## src/rtl/calc_pkg.sv

```systemverilog
// calc_pkg: shared definitions for the calculator keypad-entry path.
//  - state_e : entry FSM state encoding (also exported on the debug port)
//  - OP_*    : operator codes understood by the ALU
//  - cnt_w() : width of a digit counter able to hold 0..digits
package calc_pkg;

  typedef enum logic [2:0] {
    ST_N1   = 3'd0,
    ST_OP   = 3'd1,
    ST_N2   = 3'd2,
    ST_EXEC = 3'd3,
    ST_RES  = 3'd4,
    ST_ERR  = 3'd5
  } state_e;

  localparam logic [1:0] OP_ADD = 2'd0;
  localparam logic [1:0] OP_SUB = 2'd1;
  localparam logic [1:0] OP_MUL = 2'd2;
  localparam logic [1:0] OP_DIV = 2'd3;

  localparam int DIGITS_DEF = 4;
  localparam int OP_W_DEF   = 2;

  function automatic int cnt_w(input int digits);
    return $clog2(digits + 1);
  endfunction

endpackage

```

## src/rtl/digit_entry_reg.sv

```systemverilog
// digit_entry_reg: one operand register built from nibble key digits.
//  clk_i/rst_ni : clock, async active-low reset
//  clr_i        : zero value and digit count (highest priority)
//  ld_i         : load ld_val_i with digit count ld_cnt_i
//  shift_i      : shift digit_i in from the right while count < DIGITS
//  val_o        : operand value (4*DIGITS bits)
module digit_entry_reg
  import calc_pkg::*;
#(
  parameter int DIGITS = 4
) (
  input  logic                        clk_i,
  input  logic                        rst_ni,
  input  logic                        clr_i,
  input  logic                        ld_i,
  input  logic                        shift_i,
  input  logic [4*DIGITS-1:0]         ld_val_i,
  input  logic [cnt_w(DIGITS)-1:0]    ld_cnt_i,
  input  logic [3:0]                  digit_i,
  output logic [4*DIGITS-1:0]         val_o
);
  localparam int W  = 4 * DIGITS;
  localparam int CW = cnt_w(DIGITS);

  logic [W-1:0]  val_q;
  logic [CW-1:0] cnt_q;

  always_ff @(posedge clk_i or negedge rst_ni) begin
    if (!rst_ni) begin
      val_q <= '0;
      cnt_q <= '0;
    end else if (clr_i) begin
      val_q <= '0;
      cnt_q <= '0;
    end else if (ld_i) begin
      val_q <= ld_val_i;
      cnt_q <= ld_cnt_i;
    end else if (shift_i && (cnt_q < CW'(DIGITS))) begin
      // shift form keeps DIGITS=1 legal (no negative part-select)
      val_q <= (val_q << 4) | W'(digit_i);
      cnt_q <= cnt_q + CW'(1);
    end
  end

  assign val_o = val_q;

endmodule

```

## src/rtl/calc_entry_ctrl.sv

```systemverilog
// calc_entry_ctrl: keypad-entry controller between key decoder and ALU.
//  Builds operands from digit keys, latches the operator, runs the ALU via
//  alu_start/alu_done, supports chained operators and an error state.
//  Key side : key_valid/key_ready, is_num/is_op/is_eq/is_clr, num_val, op_val
//  ALU side : alu_start, alu_done, alu_result, alu_err
//  Display  : num1, num2, operation, state (debug), error
module calc_entry_ctrl
  import calc_pkg::*;
#(
  parameter int DIGITS = DIGITS_DEF,
  parameter int OP_W   = OP_W_DEF
) (
  input  logic                clk,
  input  logic                reset,
  input  logic                key_valid,
  output logic                key_ready,
  input  logic                is_num,
  input  logic                is_op,
  input  logic                is_eq,
  input  logic                is_clr,
  input  logic [3:0]          num_val,
  input  logic [OP_W-1:0]     op_val,
  output logic                alu_start,
  input  logic                alu_done,
  input  logic [4*DIGITS-1:0] alu_result,
  input  logic                alu_err,
  output logic [4*DIGITS-1:0] num1,
  output logic [4*DIGITS-1:0] num2,
  output logic [OP_W-1:0]     operation,
  output logic [2:0]          state,
  output logic                error
);
  localparam int W  = 4 * DIGITS;
  localparam int CW = cnt_w(DIGITS);

  state_e          state_q, state_d, tgt_q, tgt_d;
  logic [OP_W-1:0] op_q, op_d, pend_q, pend_d;
  logic            start_q, start_d, rdy_q, err_q;
  logic            acc, k_clr, k_eq, k_op, k_num;
  logic            clr1, ld1, sh1, ld1_res, clr2, ld2, sh2;
  logic [W-1:0]    digit_w, ld1_val;
  logic [CW-1:0]   ld1_cnt;

  // one key kind per event, clr > eq > op > num
  assign acc   = key_valid & rdy_q;
  assign k_clr = acc & is_clr;
  assign k_eq  = acc & ~is_clr & is_eq;
  assign k_op  = acc & ~is_clr & ~is_eq & is_op;
  assign k_num = acc & ~is_clr & ~is_eq & ~is_op & is_num;

  assign digit_w = W'(num_val);
  assign ld1_val = ld1_res ? alu_result : digit_w;
  // a result fills num1, so further digits would be dropped anyway
  assign ld1_cnt = ld1_res ? CW'(DIGITS) : CW'(1);

  always_comb begin
    state_d = state_q;
    tgt_d   = tgt_q;
    op_d    = op_q;
    pend_d  = pend_q;
    start_d = 1'b0;
    clr1 = 1'b0; ld1 = 1'b0; sh1 = 1'b0; ld1_res = 1'b0;
    clr2 = 1'b0; ld2 = 1'b0; sh2 = 1'b0;
    case (state_q)
      ST_N1: begin
        if (k_num) sh1 = 1'b1;
        else if (k_op) begin op_d = op_val; state_d = ST_OP; end
      end
      ST_OP: begin
        if (k_op) op_d = op_val;
        else if (k_num) begin ld2 = 1'b1; state_d = ST_N2; end
      end
      ST_N2: begin
        if (k_num) sh2 = 1'b1;
        else if (k_eq) begin
          start_d = 1'b1; tgt_d = ST_RES; state_d = ST_EXEC;
        end else if (k_op) begin
          // chained operator: applied once the current result is back
          start_d = 1'b1; tgt_d = ST_OP; pend_d = op_val; state_d = ST_EXEC;
        end
      end
      ST_EXEC: begin
        if (alu_done) begin
          if (alu_err) state_d = ST_ERR;
          else begin
            ld1 = 1'b1; ld1_res = 1'b1; clr2 = 1'b1;
            state_d = tgt_q;
            if (tgt_q == ST_OP) op_d = pend_q;
          end
        end
      end
      ST_RES: begin
        if (k_num) begin ld1 = 1'b1; state_d = ST_N1; end
        else if (k_op) begin op_d = op_val; state_d = ST_OP; end
      end
      ST_ERR: ;
      default: state_d = ST_N1;
    endcase
    // key_ready is low in EXEC, so clr can never cut an ALU operation short
    if (k_clr) begin
      state_d = ST_N1; tgt_d = ST_N1; op_d = '0; pend_d = '0;
      clr1 = 1'b1; clr2 = 1'b1; ld1 = 1'b0; sh1 = 1'b0; ld2 = 1'b0; sh2 = 1'b0;
    end
  end

  always_ff @(posedge clk or negedge reset) begin
    if (!reset) begin
      state_q <= ST_N1;
      tgt_q   <= ST_N1;
      op_q    <= OP_W'(OP_ADD);
      pend_q  <= '0;
      start_q <= 1'b0;
      rdy_q   <= 1'b1;
      err_q   <= 1'b0;
    end else begin
      state_q <= state_d;
      tgt_q   <= tgt_d;
      op_q    <= op_d;
      pend_q  <= pend_d;
      start_q <= start_d;
      rdy_q   <= (state_d != ST_EXEC);
      err_q   <= (state_d == ST_ERR);
    end
  end

  digit_entry_reg #(.DIGITS(DIGITS)) u_num1 (
    .clk_i(clk), .rst_ni(reset), .clr_i(clr1), .ld_i(ld1), .shift_i(sh1),
    .ld_val_i(ld1_val), .ld_cnt_i(ld1_cnt), .digit_i(num_val), .val_o(num1)
  );

  digit_entry_reg #(.DIGITS(DIGITS)) u_num2 (
    .clk_i(clk), .rst_ni(reset), .clr_i(clr2), .ld_i(ld2), .shift_i(sh2),
    .ld_val_i(digit_w), .ld_cnt_i(CW'(1)), .digit_i(num_val), .val_o(num2)
  );

  assign key_ready = rdy_q;
  assign alu_start = start_q;
  assign operation = op_q;
  assign state     = state_q;
  assign error     = err_q;

endmodule

```

## config.mk

```make
export PLATFORM = asap7
export DESIGN_NAME = calc_entry_ctrl
export DESIGN_NICKNAME = d
export VERILOG_FILES = /design/src/rtl/calc_pkg.sv /design/src/rtl/digit_entry_reg.sv /design/src/rtl/calc_entry_ctrl.sv
export SDC_FILE = /design/constraint.sdc
export NUM_CORES = 1
export LEC_CHECK = 0
export ABC_AREA = 1
export BUFFER_PORTS_ARGS = -buffer_cell BUFx2_ASAP7_75t_R
export CORE_MARGIN = 1
export CORE_UTILIZATION = 56
export CORNER = TC
export DETAILED_ROUTE_END_ITERATION = 10
export GPL_TIMING_DRIVEN = 0
export HOLD_SLACK_MARGIN = 2.0
export PLACE_DENSITY = 0.88
export SETUP_SLACK_MARGIN = 30.0
export SLEW_MARGIN = 30
export SYNTH_ARGS = -nofsm -noshare
export SYNTH_HDL_FRONTEND = slang
export SYNTH_SLANG_ARGS = --single-unit
```

## constraint.sdc

```tcl
# times in ps, capacitances in fF
create_clock -name clk -period 340 [get_ports clk]
set_input_delay 68 -clock clk [delete_from_list [all_inputs] [get_ports clk]]
set_output_delay 68 -clock clk [all_outputs]
set_load 0.5 [all_outputs]
```

==> key figures, run 1 <==
Detailed routing
  • DR vias: 3,288
  • Drt wl/cell: 1.68 um
  • Vias per cell: 6.25
  • M4 wire length: ~110 um
  • DRC marker count from the first detailed-route iteration: 74
  • Total length of routed wires: 886 um
  • DRT Pass-1 Iters: 4
  • DRT M2 WL: 285 um
  • M3 WL post-DR: 472 um
  • DRC: 0
  • Routed Antenna Nets: 0
  • Top sig layer: M6

Synthesis
  • Largest family of logic cells by synthesized area: compound AO/OA/AOI/OAI gates
  • Register area share after synthesis: 41.2%
  • Compound-cell area share of the yosys netlist: 25.9%
  • Adder-cell share of the synthesized area: 0%
  • Mapped Cells: 322
  • Yosys cell types: 29
  • Mean Syn Cell Area: 0.143 um2
  • Synth Register Bits: 50
  • XOR/XNOR share of the synthesized area: 0.698%
  • Synthesized cell area: 46.0 um2
  • Simple-gate share of the synthesized area: between 20% and 30%
  • Yosys warnings: 1

Floorplan
  • Starting Density: approximately 57%
  • Die Width: between 10 and 15 um
  • Die Area: 122 um2
  • Core Area: approximately 80 um2
  • Die H: roughly 11 um
  • Num rows: 33
  • Top Ports: between 70 and 80

Run status
  • Outcome: finished, final reports clean

Power
  • Total power: 360 uW
  • LEAKAGE: about 42 nW
  • PwrDens: about 6200 nW/um2
  • Peak supply drop: 0.00197 V

Clock tree
  • Worst-Skew Late Latency: 60 ps
  • CTS tree: done
  • Clk buf depth: 2
  • CTS Buf Count: 5
  • H-tree levels: 2
  • Worst-path clk slew: 52 ps
  • Clk Tree Root Cell: BUFx2
  • Clock sinks: 50

Placement
  • Dpl hpwl: 704 um
  • Pre-CTS setup slack: 2.86 ps
  • Post-DP Area: 55.1 um2
  • GPL Wtd Cong: approximately 0.53
  • Placed Instances: 507
  • PortBufs: 70

Job
  • Max_cap viols: 0

GRT
  • Vias in the first global route: 3,200
  • Grt total ovfl: 0
  • Pin count of the biggest net entering global routing: 51
  • Total GRT Usage: 9.07%
  • First-pass GRT wire length: 1470 um

Final layout
  • ANT cells: 0
  • Fillers: 381
  • Final Util: 71.6%
  • Leading cell types in the layout, fill and taps excluded: BUFx2 (82), INVx1 (56), DFFASRHQNx1 (50), TIEHIx1 (50), AOI21x1 (41)
  • Share of post-route cells with drive strength above 1: between 20% and 30%
  • Area Growth Syn to Fin: 25.3%
  • Design Area, Final: 57.6 um2
  • Commonest non-fill, non-tap cell in the layout: BUFx2
  • Final Non-Filler Cells: between 500 and 600
  • Nets: between 400 and 500

Worst setup path
  • Flop-to-flop setup slack: 41 ps
  • Startpoint types: flop
  • CP Data Arrival Time: around 340 ps
  • CP required: 380 ps
  • Critical-path maximum fanout: 10
  • WS Path Type: reg2reg
  • Worst setup EP type: flop

STA
  • Worst Tran Pin Value: around 70 ps
  • Final Max Slew Viols: 0
  • Fmax: 3340 MHz
  • Fin crit period: 299 ps
  • Crit share post-route: 87.9%
  • Hold WS: 16.7 ps
  • Fin. Hold Viols: 0
  • Count of final setup violators: 0
  • Final Skew: 7.39 ps
  • Sum of negative setup slack: 0 ps
  • Max transition margin: 78.5%
  • Slack of the critical path: 41.0 ps
  • RSZ-0062 raised after global routing: false

Worst hold path
  • Worst Hold Class: in2async
-- metal layers --
layer,vias to the layer above,track usage (%)
M5,2,1.74
M3,208,19.4
M7,-,0
M1,1267,-
M2,1777,20.0
M4,34,2.96
M6,0,0
-- state kept, by name, summed over array words and instances, names as in the netlist --
name and flops:
u_num1.val_o 16, pend_q 2, alu_start 1, state 3, u_num1.cnt_q 3, tgt_q 2, key_ready 1, u_num2.val_o 16
operation 2, error 1, u_num2.cnt_q 3
-- worst max-delay path: stages (launching register included) --
cell and delay (ps):
DFFASRHQNx1 82, INVx4 23, NOR2x2 17, NAND2x2 23, OAI21x1 26, AOI21x1 37, NAND2x2 23, BUFx6f 30
OAI22x1 14
-- Yosys cell counts --
| cell | n | area, um2 |
|---|---|---|
| OR3x1 | 3 | 0.262 |
| INVx2 | 5 | 0.292 |
| OAI22x1 | 13 | 1.90 |
| AND2x2 | 2 | 0.175 |
| INVx3 | 1 | 0.0729 |
| BUFx4f | 1 | 0.117 |
| BUFx6f | 2 | 0.292 |
| INVx4 | 2 | 0.175 |
| OA21x2 | 2 | 0.204 |
| XOR2x2 | 1 | 0.160 |
| NOR2x2 | 2 | 0.292 |
| AOI211x1 | 2 | 0.350 |
| TIEHIx1 | 1 | 0.0437 |
| NAND2x1 | 18 | 1.57 |
| INVx1 | 56 | 2.45 |
| NAND2x2 | 4 | 0.583 |
| DFFASRHQNx1 | 50 | 19.0 |
| NAND3x2 | 2 | 0.583 |
| AOI21x1 | 41 | 4.78 |
| BUFx3 | 4 | 0.350 |
| XNOR2x2 | 1 | 0.160 |
| NOR2x1 | 21 | 1.84 |
| NOR3x2 | 1 | 0.292 |
| AND3x1 | 20 | 1.75 |
| BUFx2 | 6 | 0.437 |
| OAI21x1 | 37 | 4.32 |
| NOR3x1 | 1 | 0.160 |
| NAND3x1 | 19 | 3.05 |
| AO21x1 | 4 | 0.350 |
-- power by group --
group / switching, mW / internal, mW
clock: 0.0620 / 0.0206
combinational: 0.0764 / 0.0499
sequential: 0.00931 / 0.141
total: 0.148 / 0.212
-- logic make-up after synthesis --
group,count (synthesis)
and+or+nand+nor,93
xor gates and xnor gates,2
AOI/OAI and AO/OA,99
DFF,50
other,1
buffers and inverters,77
-- timing repair --
action | CTS | global route
setup buffers | 4 | 4
hold buffers | 0 | 1
pin swaps | 1 | 1
hold endpoints to repair | 0 | 10
resized for setup | 1 | 3
setup endpoints to repair | 25 | 24
-- final cells by class --
| type | instances | area [um2] | area share, % |
|---|---|---|---|
| Multi-Input combinational cell | 194 | 23.0 | 39.9 |
| Sequential cell | 50 | 19.0 | 32.9 |
| Timing Repair Buffer | 81 | 6.43 | 11.2 |
| Inverter | 64 | 2.99 | 5.19 |
| Tie cell | 50 | 2.19 | 3.80 |
| Tap cell | 66 | 1.92 | 3.34 |
| Buffer | 13 | 1.25 | 2.18 |
| Clock inverter | 3 | 0.496 | 0.861 |
| Clock buffer | 5 | 0.365 | 0.633 |
-- path summary, 6_finish.rpt --
kind | start | end | cells after the start
max | state[2] | u_num2.val_o[9] | 8
min reg2reg | u_num2.val_o[15] | u_num2.val_o[15] | 1
min | reset | u_num2.val_o[14] | 2
max in group asynchronous | reset | key_ready | 3
max reg2reg | state[2] | u_num2.val_o[9] | 8
min in group clk | alu_result[1] | u_num1.val_o[1] | 3
Note: power is estimated with default switching activity, not from simulation.
==> inputs of run 2 (changes only) <==
==> constraint.sdc (replaced) <==
# times in ps, capacitances in fF
create_clock -name clk -period 340 [get_ports clk]
set_input_delay 34 -clock clk [delete_from_list [all_inputs] [get_ports clk]]
set_output_delay 34 -clock clk [all_outputs]
set_load 0.5 [all_outputs]
==> key figures, run 2 (same netlist as run 1, synthesis figures left out) <==
STA
  • Max transition margin: 79.2%
  • Final Max Slew Viols: 0
  • Slack of the critical path: 40.4 ps
  • Fin crit period: about 300 ps
  • Worst Tran Pin Value: 66.4 ps
  • RSZ-0062 raised after global routing: false
  • Final Skew: about 8.2 ps
  • Fin. Hold Viols: 0
  • Hold WS: 4.18 ps
  • Count of final setup violators: 0
  • Crit share post-route: 88.1%
  • Fmax: 3340 MHz
  • Sum of negative setup slack: 0 ps

Detailed routing
  • DRT M2 WL: 304 um
  • DRT Pass-1 Iters: 3
  • M4 wire length: 107 um
  • Drt wl/cell: 1.69 um
  • Routed Antenna Nets: 0
  • DR vias: about 3,400
  • M3 WL post-DR: 484 um
  • DRC marker count from the first detailed-route iteration: 81
  • Total length of routed wires: 921 um
  • DRC: 0
  • Vias per cell: 6.29

GRT
  • Vias in the first global route: 3,283
  • Grt total ovfl: 0
  • Total GRT Usage: 9.19%
  • First-pass GRT wire length: 1490 um
  • Pin count of the biggest net entering global routing: 51

Worst setup path
  • CP Data Arrival Time: 341 ps
  • Startpoint types: flop
  • Critical-path maximum fanout: 10
  • WS Path Type: reg2reg
  • CP required: roughly 380 ps
  • Worst setup EP type: flop
  • R2R depth: 8

Clock tree
  • Worst-Skew Late Latency: approximately 61 ps
  • Worst-path clk slew: 49 ps
  • H-tree levels: 2
  • Clock sinks: 50
  • Clk Tree Root Cell: BUFx2
  • CTS tree: done
  • CTS Buf Count: 5
  • Clk buf depth: 2

Worst hold path
  • Worst Hold Depth: 4
  • Worst Hold Class: in2reg

Placement
  • Placed Instances: around 510
  • GPL Wtd Cong: 0.530
  • Post-DP Area: ~55 um2
  • Pre-CTS setup slack: 9.76 ps
  • Dpl hpwl: 704 um
  • PortBufs: 70

Final layout
  • Fillers: approximately 370
  • Design Area, Final: 59.0 um2
  • Final Non-Filler Cells: roughly 550
  • Share of post-route cells with drive strength above 1: a little under a third
  • Commonest non-fill, non-tap cell in the layout: BUFx2
  • Nets: 510
  • Final Util: between 70% and 80%
  • ANT cells: 0
  • Area Growth Syn to Fin: 28.4%
  • Leading cell types in the layout, fill and taps excluded: BUFx2 (101), INVx1 (56), DFFASRHQNx1 (50), TIEHIx1 (50), AOI21x1 (41)
  • Register area: 19.0 um2
  • Multi-input logic area: 23.0 um2

Floorplan
  • Starting Density: between 50% and 60%
  • Top Ports: 71
  • Die Width: 11.1 um
  • Num rows: 33
  • Die Area: 122 um2
  • Core Area: 80.4 um2
  • Die H: 11.1 um

Power
  • PwrDens: 6170 nW/um2
  • LEAKAGE: 43.3 nW
  • Total power: 364 uW
  • Peak supply drop: 0.00194 V

Job
  • Max_cap viols: 0

Run status
  • Outcome: finished, final reports clean
==> run 2: cell types whose count changed in the layout (fill, tap and decap cells not counted), sizes merged <==
cell,previous run,this run
BUF,99,119
==> run 2: timing repair <==
action                                 4_1_cts  5_1_grt
pin swaps                                    1        1
cloned                                       0        0
setup buffers                                4        4
setup endpoints to repair                   25       24
endpoints found under the hold margin       16       15
resized for setup                            1        3
hold buffers                                16        5
==> run 2: power breakdown <==
part | leakage, nW | switching [mW] | internal [mW]
clock | 0.688 | 0.0624 | 0.0206
sequential | 7.73 | 0.00940 | 0.141
combinational | 34.9 | 0.0776 | 0.0528
==> run 2: area by class of cell <==
cell class	instances	area share, %
clock inverters	3	0.840
plain buffers	13	2.10
flip-flops and latches	50	32.1
tie cells	50	3.71
clock buffers	5	0.618
repair buffers	101	13.4
inverters	64	5.07
well taps	66	3.26
multi-input cells	194	38.9
==> run 2: path summary, 6_finish.rpt <==
kind                             startpoint                to  slack (ps)
setup / recovery                   state[2]   u_num2.val_o[6]          40
hold / removal                    op_val[0]         pend_q[0]           4
setup reg to reg                   state[2]   u_num2.val_o[6]          40
hold reg to reg            u_num2.val_o[15]  u_num2.val_o[15]          55
max in group asynchronous             reset         key_ready         290
min in group asynchronous             reset  u_num2.val_o[11]           9
==> run 2: worst max-delay path, stage by stage, from the launching register on <==
cell and delay (ps):
DFFASRHQNx1 82, INVx4 23, NOR2x2 17, NAND2x2 23
OAI21x1 26, AOI21x1 37, NAND2x2 24, BUFx6f 30
OAI22x1 14
==> run 2: layer usage <==
metal  vias up  part of all wire, %  track usage [%]
M3         223                   53             19.9
M7           -                    0                0
M6           0                    0                0
M1        1307                    -                -
M4          31                   12             2.86
M5           0                  2.7             1.81
M2        1874                   33             20.1
==> inputs of run 3 (changes only) <==
BUFFER_PORTS_ARGS = not set   (was -buffer_cell BUFx2_ASAP7_75t_R)
CORE_UTILIZATION = 63   (was 56)
DONT_BUFFER_PORTS = 1   (was not set)
PLACE_DENSITY = 0.87   (was 0.88)
==> key figures, run 3 (same netlist as run 1, synthesis figures left out) <==
Job
  • Max_cap viols: 0

STA
  • Crit share post-route: 90.2%
  • Final Max Slew Viols: 0
  • Fmax: 3260 MHz
  • Sum of negative setup slack: 0 ps
  • RSZ-0062 raised after global routing: true
  • Fin. Hold Viols: 0
  • Max transition margin: 78.1%
  • Count of final setup violators: 0
  • Fin crit period: 307 ps
  • Final Skew: 7.31 ps
  • Hold WS: 4.90 ps
  • Worst Tran Pin Value: 70.1 ps

Detailed routing
  • DRC marker count from the first detailed-route iteration: 39
  • DRT Pass-1 Iters: 3
  • Drt wl/cell: 1.81 um
  • DRC: 0
  • Total length of routed wires: 922 um
  • DR vias: 3,349
  • Vias per cell: 6.58
  • Routed Antenna Nets: 0

Worst setup path
  • WS Path Type: reg2reg
  • Critical-path maximum fanout: 10
  • R2R depth: 8
  • Start of the worst register-to-register path: state[2]
  • CP required: 380 ps
  • Worst setup EP type: flop
  • Crit-path cells: BUFx3, BUFx3, NOR2x1, INVx1, OAI21x1, OAI21x1, BUFx4f, OAI21x1
  • Flop-to-flop setup slack: 33 ps
  • Worst path slowest cell: DFFASRHQNx1
  • Worst path max stage delay: 82 ps
  • Top delay family on crit path: buffers and inverters
  • Startpoint types: flop
  • R2R Path End: u_num1.val_o[12]
  • Sum of buffers and inverters on the critical path: 4
  • CP Data Arrival Time: 347 ps
  • Critical path's most frequent cell: OAI21x1

Floorplan
  • Num rows: 31
  • Starting Density: 64.8%
  • Core Area: 71.0 um2
  • Top Ports: 71
  • Die H: 10.5 um
  • Die Area: 111 um2
  • Die Width: 10.5 um

Final layout
  • Multi-input logic area: 22.9 um2
  • Area Growth Syn to Fin: 22.5%
  • Final Util: 79.3%
  • Leading cell types in the layout, fill and taps excluded: BUFx2 (69), INVx1 (56), DFFASRHQNx1 (50), TIEHIx1 (50), AOI21x1 (41)
  • Fillers: 329
  • ANT cells: 0
  • Nets: about 480
  • Commonest non-fill, non-tap cell in the layout: BUFx2
  • Share of post-route cells with drive strength above 1: 25.3%
  • Register area: 19.0 um2

GRT
  • Vias in the first global route: 3,227
  • Pin count of the biggest net entering global routing: 51
  • Grt total ovfl: 0
  • Total GRT Usage: approximately a tenth
  • First-pass GRT wire length: 1470 um

Clock tree
  • Clock sinks: 50
  • Clk buf depth: 2
  • Worst-Skew Late Latency: 60 ps
  • Clk Tree Root Cell: BUFx2
  • Worst-path clk slew: 51 ps
  • CTS tree: done
  • CTS Buf Count: 5
  • H-tree levels: 2

Run status
  • Outcome: finished, final reports clean

Placement
  • Dpl hpwl: 670 um
  • PortBufs: 0
  • GPL Wtd Cong: 0.535

Power
  • PwrDens: between 6000 and 7000 nW/um2
  • Peak supply drop: between 0.0015 and 0.002 V
  • Total power: 350 uW
  • LEAKAGE: 40.5 nW

Worst hold path
  • Worst Hold Depth: 4
  • Hold Path Origin: alu_result[1]
  • Hold EP: u_num1.val_o[1]
  • Worst Hold Class: in2reg
## run 3: changes by cell type in the layout (fill, tap and decap cells not counted), sizes merged
cell,change
INV,+1
CKINVDC,-1
BUF,-33
## run 3: cell type report
cell class	count	area share, %
clock buffer	5	0.648
clock inverter	3	0.544
buffer	13	2.23
tap	62	3.21
tie	50	3.89
inverter	64	5.31
sequential	50	33.7
timing repair buffer	68	9.79
multi-input combinational	194	40.7
## run 3: metrics by stage
stage,setup slack [ps],area (um2),cells
after floorplan,38.3,48.1,371
after global placement,13.6,49.9,433
after detailed placement,8.22,49.9,433
after CTS,33.5,54.6,494
after global routing,28.8,56.3,509
final,33.3,56.3,509
## run 3: worst min-delay path, delay by kind of cell
family          cells  cell delay (ps)
compound gates      2               18
buf+inv             2               34
## run 3: how the worst max path moves through the flow
stage | from | end | cells after the start | slack [ps]
3_5_place_dp | state[2] | u_num1.val_o[10] | 8 | 8
4_1_cts | state[2] | u_num1.val_o[10] | 8 | 34
6_report | state[2] | u_num1.val_o[12] | 8 | 33
5_1_grt | state[2] | u_num1.val_o[12] | 8 | 29
2_1_floorplan | state[2] | u_num2.val_o[10] | 8 | 38
3_3_place_gp | state[2] | u_num1.val_o[14] | 8 | 14
## run 3: power breakdown
part	internal (mW)	switching, mW	leakage (nW)
registers	0.141	0.00947	7.73
logic	0.0416	0.0747	32.0
clock network	0.0209	0.0622	0.725
## run 3: routing by layer
metal  wire (um)  global-route usage, %
M2           283                   20.7
M6             0                      0
M3           489                   22.5
M7             0                      0
M5            38                   2.96
M4           110                   3.47
## run 3: what timing repair did
action | CTS | global route
setup buffers | 4 | 4
endpoints found under the setup margin | 25 | 17
hold buffers | 49 | 9
pin swaps | 1 | 1
resized for setup | 1 | 2
hold endpoints to repair | 81 | 34
